[config.mk]
export PLATFORM = asap7
export DESIGN_NAME = cpu_state_dumper_flat
export DESIGN_NICKNAME = d
export VERILOG_FILES = /design/src/rtl/cpu_state_dumper_if.sv /design/src/rtl/cpu_state_dumper.sv /design/src/flat_wrapper.sv
export SDC_FILE = /design/constraint.sdc
export NUM_CORES = 1
export LEC_CHECK = 0
export BUFFER_PORTS_ARGS = -buffer_cell BUFx2_ASAP7_75t_R
export CAP_MARGIN = 20
export CORE_UTILIZATION = 25
export CORNER = WC
export DETAILED_ROUTE_END_ITERATION = 6
export GPL_ROUTABILITY_DRIVEN = 0
export GPL_TIMING_DRIVEN = 0
export PLACE_DENSITY = 0.48
export SKIP_LAST_GASP = 1
export SYNTH_ARGS = -nofsm -noshare
export SYNTH_HDL_FRONTEND = slang
export SYNTH_SLANG_ARGS = --single-unit
export TNS_END_PERCENT = 30
[constraint.sdc]
# times in ps, capacitances in fF
create_clock -name clk_i -period 1210 [get_ports clk_i]
set_input_delay 181.5 -clock clk_i [delete_from_list [all_inputs] [get_ports clk_i]]
set_output_delay 181.5 -clock clk_i [all_outputs]
set_load 2 [all_outputs]
[src/rtl/cpu_state_dumper_if.sv]
// Trace-beat stream between the state dumper and its sink.
//   valid : beat on data/tag/last is meaningful (driven by master)
//   ready : sink accepts the beat this cycle (driven by slave)
//   data  : 32-bit beat payload
//   tag   : 0x00 cycle count, 0x01 PC, 0x40+i register i, 0x80+j memory word j
//   last  : final beat of a dump
interface cpu_state_dumper_if;
  logic        valid;
  logic        ready;
  logic [31:0] data;
  logic [7:0]  tag;
  logic        last;

  modport master (
    output valid,
    output data,
    output tag,
    output last,
    input  ready
  );

  modport slave (
    input  valid,
    input  data,
    input  tag,
    input  last,
    output ready
  );
endinterface

[src/rtl/cpu_state_dumper.sv]
// Hardware CPU state dumper. On a request it emits a header (cycle count, PC snapshot), then
// every register-file entry, then the low data-memory words, as tagged 32-bit beats on a
// valid/ready stream.
// Ports:
//   clk_i, rst_n_i  clock (rising edge) and asynchronous active-low reset
//   start_i         CPU running; enables the free-running cycle counter
//   dump_req_i      one-cycle dump request
//   pc_i            current PC, snapshotted when a dump is accepted
//   reg_addr_o      register-file read address (0 outside the register phase)
//   reg_data_i      combinational register read data
//   mem_addr_o      word-aligned data-memory byte address (0 outside the memory phase)
//   mem_data_i      combinational little-endian memory word
//   out_io          beat stream (master side)
//   busy_o          dump in progress or beat still outstanding
//   overrun_o       sticky: a request was dropped because one was already pending
module cpu_state_dumper #(
  parameter int unsigned NUM_REGS      = 32,
  parameter int unsigned NUM_MEM_WORDS = 8,
  parameter int unsigned MEM_AW        = 8
) (
  input  logic                  clk_i,
  input  logic                  rst_n_i,
  input  logic                  start_i,
  input  logic                  dump_req_i,
  input  logic [31:0]           pc_i,
  output logic [5:0]            reg_addr_o,
  input  logic [31:0]           reg_data_i,
  output logic [MEM_AW-1:0]     mem_addr_o,
  input  logic [31:0]           mem_data_i,
  cpu_state_dumper_if.master    out_io,
  output logic                  busy_o,
  output logic                  overrun_o
);

  localparam logic [5:0] LastReg = 6'(NUM_REGS - 1);
  localparam logic [5:0] LastMem = 6'(NUM_MEM_WORDS - 1);

  // State names the source of the NEXT beat to load. The cycle-count header beat is loaded
  // directly on leaving StIdle so it appears the cycle after the request.
  typedef enum logic [1:0] {
    StIdle,
    StHdrPc,
    StRegs,
    StMem
  } state_e;

  state_e      state_q, state_d;
  logic [5:0]  idx_q, idx_d;
  logic [31:0] cycle_cnt_q, cycle_cnt_d;
  logic [31:0] pc_snap_q, pc_snap_d;
  logic        pending_q, pending_d;
  logic        overrun_q, overrun_d;
  logic        out_valid_q, out_valid_d;
  logic [31:0] out_data_q, out_data_d;
  logic [7:0]  out_tag_q, out_tag_d;
  logic        out_last_q, out_last_d;

  logic load;
  logic req_any;
  logic accept;

  // A new beat may be loaded when the output slot is empty or being consumed this cycle.
  assign load    = !out_valid_q || out_io.ready;
  assign req_any = dump_req_i || pending_q;
  assign accept  = (state_q == StIdle) && load && req_any;

  always_comb begin
    state_d     = state_q;
    idx_d       = idx_q;
    cycle_cnt_d = start_i ? cycle_cnt_q + 32'd1 : cycle_cnt_q;
    pc_snap_d   = pc_snap_q;
    pending_d   = pending_q;
    overrun_d   = overrun_q;
    out_valid_d = out_valid_q;
    out_data_d  = out_data_q;
    out_tag_d   = out_tag_q;
    out_last_d  = out_last_q;

    // One-deep request queue. When a pending request is consumed, a coincident new request
    // takes its place; otherwise a request that cannot start now is parked or dropped.
    if (accept) begin
      pending_d = pending_q && dump_req_i;
    end else if (dump_req_i) begin
      if (pending_q) begin
        overrun_d = 1'b1;
      end else begin
        pending_d = 1'b1;
      end
    end

    if (load) begin
      case (state_q)
        StIdle: begin
          if (req_any) begin
            out_valid_d = 1'b1;
            out_data_d  = cycle_cnt_q;
            out_tag_d   = 8'h00;
            out_last_d  = 1'b0;
            pc_snap_d   = pc_i;
            state_d     = StHdrPc;
          end else begin
            out_valid_d = 1'b0;
            out_last_d  = 1'b0;
          end
        end
        StHdrPc: begin
          out_valid_d = 1'b1;
          out_data_d  = pc_snap_q;
          out_tag_d   = 8'h01;
          out_last_d  = 1'b0;
          idx_d       = 6'd0;
          state_d     = StRegs;
        end
        StRegs: begin
          out_valid_d = 1'b1;
          out_data_d  = reg_data_i;
          out_tag_d   = 8'h40 | {2'b00, idx_q};
          out_last_d  = 1'b0;
          if (idx_q == LastReg) begin
            idx_d   = 6'd0;
            state_d = StMem;
          end else begin
            idx_d = idx_q + 6'd1;
          end
        end
        StMem: begin
          out_valid_d = 1'b1;
          out_data_d  = mem_data_i;
          out_tag_d   = 8'h80 | {2'b00, idx_q};
          out_last_d  = (idx_q == LastMem);
          if (idx_q == LastMem) begin
            idx_d   = 6'd0;
            state_d = StIdle;
          end else begin
            idx_d = idx_q + 6'd1;
          end
        end
        default: begin
          state_d = StIdle;
        end
      endcase
    end
  end

  always_ff @(posedge clk_i or negedge rst_n_i) begin
    if (!rst_n_i) begin
      state_q     <= StIdle;
      idx_q       <= 6'd0;
      cycle_cnt_q <= 32'd0;
      pc_snap_q   <= 32'd0;
      pending_q   <= 1'b0;
      overrun_q   <= 1'b0;
      out_valid_q <= 1'b0;
      out_data_q  <= 32'd0;
      out_tag_q   <= 8'd0;
      out_last_q  <= 1'b0;
    end else begin
      state_q     <= state_d;
      idx_q       <= idx_d;
      cycle_cnt_q <= cycle_cnt_d;
      pc_snap_q   <= pc_snap_d;
      pending_q   <= pending_d;
      overrun_q   <= overrun_d;
      out_valid_q <= out_valid_d;
      out_data_q  <= out_data_d;
      out_tag_q   <= out_tag_d;
      out_last_q  <= out_last_d;
    end
  end

  // Read addresses point at the entry to be captured on the next load edge.
  always_comb begin
    reg_addr_o = 6'd0;
    mem_addr_o = '0;
    if (state_q == StRegs) begin
      reg_addr_o = idx_q;
    end
    if (state_q == StMem) begin
      mem_addr_o = MEM_AW'({idx_q, 2'b00});
    end
  end

  assign out_io.valid = out_valid_q;
  assign out_io.data  = out_data_q;
  assign out_io.tag   = out_tag_q;
  assign out_io.last  = out_last_q;
  assign busy_o       = (state_q != StIdle) || out_valid_q;
  assign overrun_o    = overrun_q;

endmodule

[src/flat_wrapper.sv]
// flat-port wrapper written by rule: the top's interface ports become plain ports
module cpu_state_dumper_flat 
#(
  parameter int unsigned NUM_REGS      = 32,
  parameter int unsigned NUM_MEM_WORDS = 8,
  parameter int unsigned MEM_AW        = 8
)
  (clk_i, rst_n_i, start_i, dump_req_i, pc_i, reg_addr_o, reg_data_i, mem_addr_o, mem_data_i, busy_o, overrun_o, out_io_valid, out_io_data, out_io_tag, out_io_last, out_io_ready);
  cpu_state_dumper_if out_io_i ();
  input  logic clk_i;
  input  logic rst_n_i;
  input  logic start_i;
  input  logic dump_req_i;
  input  logic [31:0] pc_i;
  output logic [5:0] reg_addr_o;
  input  logic [31:0] reg_data_i;
  output logic [MEM_AW-1:0] mem_addr_o;
  input  logic [31:0] mem_data_i;
  output logic busy_o;
  output logic overrun_o;
  output wire logic [$bits(out_io_i.valid)-1:0] out_io_valid;
  output wire logic [$bits(out_io_i.data)-1:0] out_io_data;
  output wire logic [$bits(out_io_i.tag)-1:0] out_io_tag;
  output wire logic [$bits(out_io_i.last)-1:0] out_io_last;
  input wire logic [$bits(out_io_i.ready)-1:0] out_io_ready;
  assign out_io_valid = out_io_i.valid;
  assign out_io_data = out_io_i.data;
  assign out_io_tag = out_io_i.tag;
  assign out_io_last = out_io_i.last;
  assign out_io_i.ready = out_io_ready;
  cpu_state_dumper #(.NUM_REGS(NUM_REGS), .NUM_MEM_WORDS(NUM_MEM_WORDS), .MEM_AW(MEM_AW)) u_core (.clk_i(clk_i), .rst_n_i(rst_n_i), .start_i(start_i), .dump_req_i(dump_req_i), .pc_i(pc_i), .reg_addr_o(reg_addr_o), .reg_data_i(reg_data_i), .mem_addr_o(mem_addr_o), .mem_data_i(mem_data_i), .out_io(out_io_i), .busy_o(busy_o), .overrun_o(overrun_o));
endmodule
==> flow_metrics.env <==
export IMPL_syn_to_final_growth_pct=27.8
export IMPL_power_uw=475
export IMPL_peakVddDrop_uv=1030
export IMPL_cts_max_level=4
export IMPL_netlist_instances=696
export IMPL_grt_pass1_wl_um=3860
export IMPL_period_share=0.552
export IMPL_nNetsFinal=1090
export IMPL_yosysSeqAreaShare=0.463
export IMPL_place_hpwl_um=2020
export IMPL_p_clk_frac=0.199
export IMPL_drive_gt1_frac=0.387
export IMPL_cp_end_kind="output pin"
export IMPL_synth_avg_cell_area_sq_um=0.136
export IMPL_async_flop_share=1.00
export IMPL_dieArea_sq_um=462
export IMPL_cp_cell_sequence="BUFx2 -> BUFx2 -> BUFx2 -> OR3x1 -> INVx1 -> BUFx2"
export IMPL_ys_ff_latch=116
export IMPL_cap_viol_max_count=0
export IMPL_clock_sinks=116
export IMPL_fp_dieW_um=21.5
export IMPL_routed_wl_um=2580
export IMPL_first_pass_iters=3
export IMPL_clockRootBuffer="BUFx4"
export IMPL_route_detailed_drc=0
export IMPL_ctsResizeCount=0
export IMPL_via_per_inst=6.33
export IMPL_power_density_nw_per_um2=3910
export IMPL_clk_latency_ps=125
export IMPL_p_leak_uw=1.10
export IMPL_yosys_area_top_type="DFFASRHQNx1"
export IMPL_wl_per_cell_um=2.25
export IMPL_cts_clk_slew_worst_paths_ps=23
export IMPL_power_switching_uw=170
export IMPL_rsz0062_at_grt="no"
export IMPL_worstPathArrival_ps=487
export IMPL_fin_crit_ps=668
export IMPL_cts_buffers=17
export IMPL_yosysWarnings=1
export IMPL_mappedNetlistArea_sq_um=94.9
export IMPL_vias=7247
export IMPL_hold_path_class="in2async"
export IMPL_timing_worst_setup_path_type="reg2out"
export IMPL_fillCellCount=1926
export IMPL_finalSetupViolations=0
export IMPL_die_h_um=21.5
export IMPL_clk_path_buf_depth=2
export IMPL_crit_fanout=10
export IMPL_slew_headroom=0.571
export IMPL_grt_pass1_vias=6933
export IMPL_worstMarginPinSlew_ps=137
export IMPL_cp_slowest_cell="DFFASRHQNx1"
export IMPL_internal_power_uw=303
export IMPL_fmax_mhz=1500
export IMPL_synth_ff_type="DFFASRHQNx1"
export IMPL_slowest_delay_ps=84
export IMPL_initial_utilization=0.255
export IMPL_track_usage=0.0684
export IMPL_synth_most_common_cell="DFFASRHQNx1"
export IMPL_synthDominantCellAreaShare=0.463
export IMPL_netlist_top_cells_area="DFFASRHQNx1, AO21x1, NAND2x1, XOR2x2, INVx1"
export IMPL_antenna_cells=0
export IMPL_final_util=0.326
export IMPL_drt_initial_drc_count=164
export IMPL_critPathLaunchType="flop"
export IMPL_postCtsSetupBuffers=0
export IMPL_num_io_pins=159
export IMPL_synth_cell_types=25
export IMPL_cp_common_cell="BUFx2"
export IMPL_required_ps=1029
export IMPL_outcome="finished clean"
export IMPL_switching_share=0.359
export IMPL_slew_viol_final=0
export IMPL_ctsHoldBuffers=0
export IMPL_combPwrFrac=0.469
export IMPL_coreArea_sq_um=373
export IMPL_io_buffer_count=156
export IMPL_finalSetupTns_ps=0
export IMPL_cts_tree="done"
export IMPL_grt_max_degree=45
export IMPL_rows=71
export IMPL_hold_violations=0
export IMPL_finClkSkew_ps=8.28
export IMPL_pwr_share_seq=0.332
export IMPL_netlist_top_cells_count="DFFASRHQNx1, AO21x1, INVx1, NAND2x1, BUFx2"
export IMPL_detail_route_antenna_nets=0
export IMPL_ff2ff_setup_slack_ps=673
export IMPL_grt_ovfl_total=0
power by group through the flow:
stage                     registers (uW)  clock network, uW  logic (uW)
after floorplan                      156                  0         172
after global placement               160                  0         224
after detailed placement             160                  0         225
after CTS                            158               96.6         225
after global routing                 160               99.8         236
final                                158               94.6         223
cell usage in the layout (no fill, tap or decap), types with 2 or more instances in the layout:
master and n:
OR3x1 27, BUFx2 203, INVx4 3, OAI21x1 15, OR2x2 10, OA211x2 32
AND2x2 40, OA21x2 37, TIELOx1 2, INVx5 4, OAI22x1 4, XNOR2x2 3
OR4x1 15, OR5x1 8, INVx3 5, NAND2x1 69, INVx1 88, AND3x1 6
AO21x1 103, XOR2x2 25, BUFx10 16, TIEHIx1 116, NOR2x1 43, DFFASRHQNx1 116
state kept, by name, indices dropped and copies added, names as in the netlist:
register             cells
u_core.out_io.valid      1
u_core.pc_snap_q        32
u_core.out_io.data      32
u_core.state_q           2
u_core.out_io.last       1
u_core.idx_q             6
u_core.cycle_cnt_q      32
u_core.out_io.tag        8
u_core.pending_q         1
u_core.overrun_o         1
kinds of logic after synthesis:
kind of cell               share of synthesized area
AOI/OAI and AO/OA                              0.203
xor gates and xnor gates                      0.0473
adders and majority gates                    0.00138
buffers and inverters                         0.0783
DFF                                            0.463
other                                       0.000922
and+or+nand+nor                                0.206
worst paths after layout:
check                                      startpoint                endpoint  cells after the start
worst max-delay path                u_core.state_q[0]           mem_addr_o[7]                      6
max in group asynchronous                     rst_n_i   u_core.cycle_cnt_q[2]                      3
worst min-delay path                          rst_n_i    u_core.out_io.tag[3]                      1
worst max register to register  u_core.cycle_cnt_q[3]  u_core.cycle_cnt_q[29]                      5
min in group clk_i               u_core.out_io.tag[1]    u_core.out_io.tag[1]                      1
worst min register to register   u_core.out_io.tag[1]    u_core.out_io.tag[1]                      1
metrics by stage:
| stage | instances | area, sq um | worst slack (ps) | hold WS (ps) |
|---|---|---|---|---|
| floorplan | 812 | 100 | 670 | 79.1 |
| global placement | 1110 | 116 | 599 | 81.9 |
| detailed placement | 1112 | 116 | 599 | 82.5 |
| CTS | 1144 | 121 | 532 | 72.0 |
| global route | 1144 | 121 | 515 | 67.8 |
| finish | 1144 | 121 | 542 | 74.1 |
critical path: cells and delay by family, from the launching register on:
family | cells | cell delay, ps
buffers and inverters | 5 | 223
DFF | 1 | 84
and+or+nand+nor | 1 | 52
area by class of cell:
cell class	count	area (sq um)	share of cell area
clock inverters	14	1.47	0.0121
multi-input cells	441	43.4	0.358
clock buffers	18	3.54	0.0292
plain buffers	49	3.59	0.0296
inverters	88	3.85	0.0317
well taps	142	4.14	0.0341
repair buffers	158	12.2	0.100
flip-flops and latches	116	44.0	0.362
tie cells	118	5.16	0.0425
layer usage:
layer / share of wire / track usage / up-vias / wire length (um)
M1: - / - / 2750 / -
M2: 0.40 / 0.153 / 4025 / 1030
M3: 0.47 / 0.133 / 332 / 1220
M4: 0.057 / 0.0179 / 136 / 148
M5: 0.068 / 0.0318 / 2 / 174
M6: 0 / 0 / 2 / 0
M7: 0 / 0 / - / 0
Note: power is estimated with default switching activity, not from simulation.
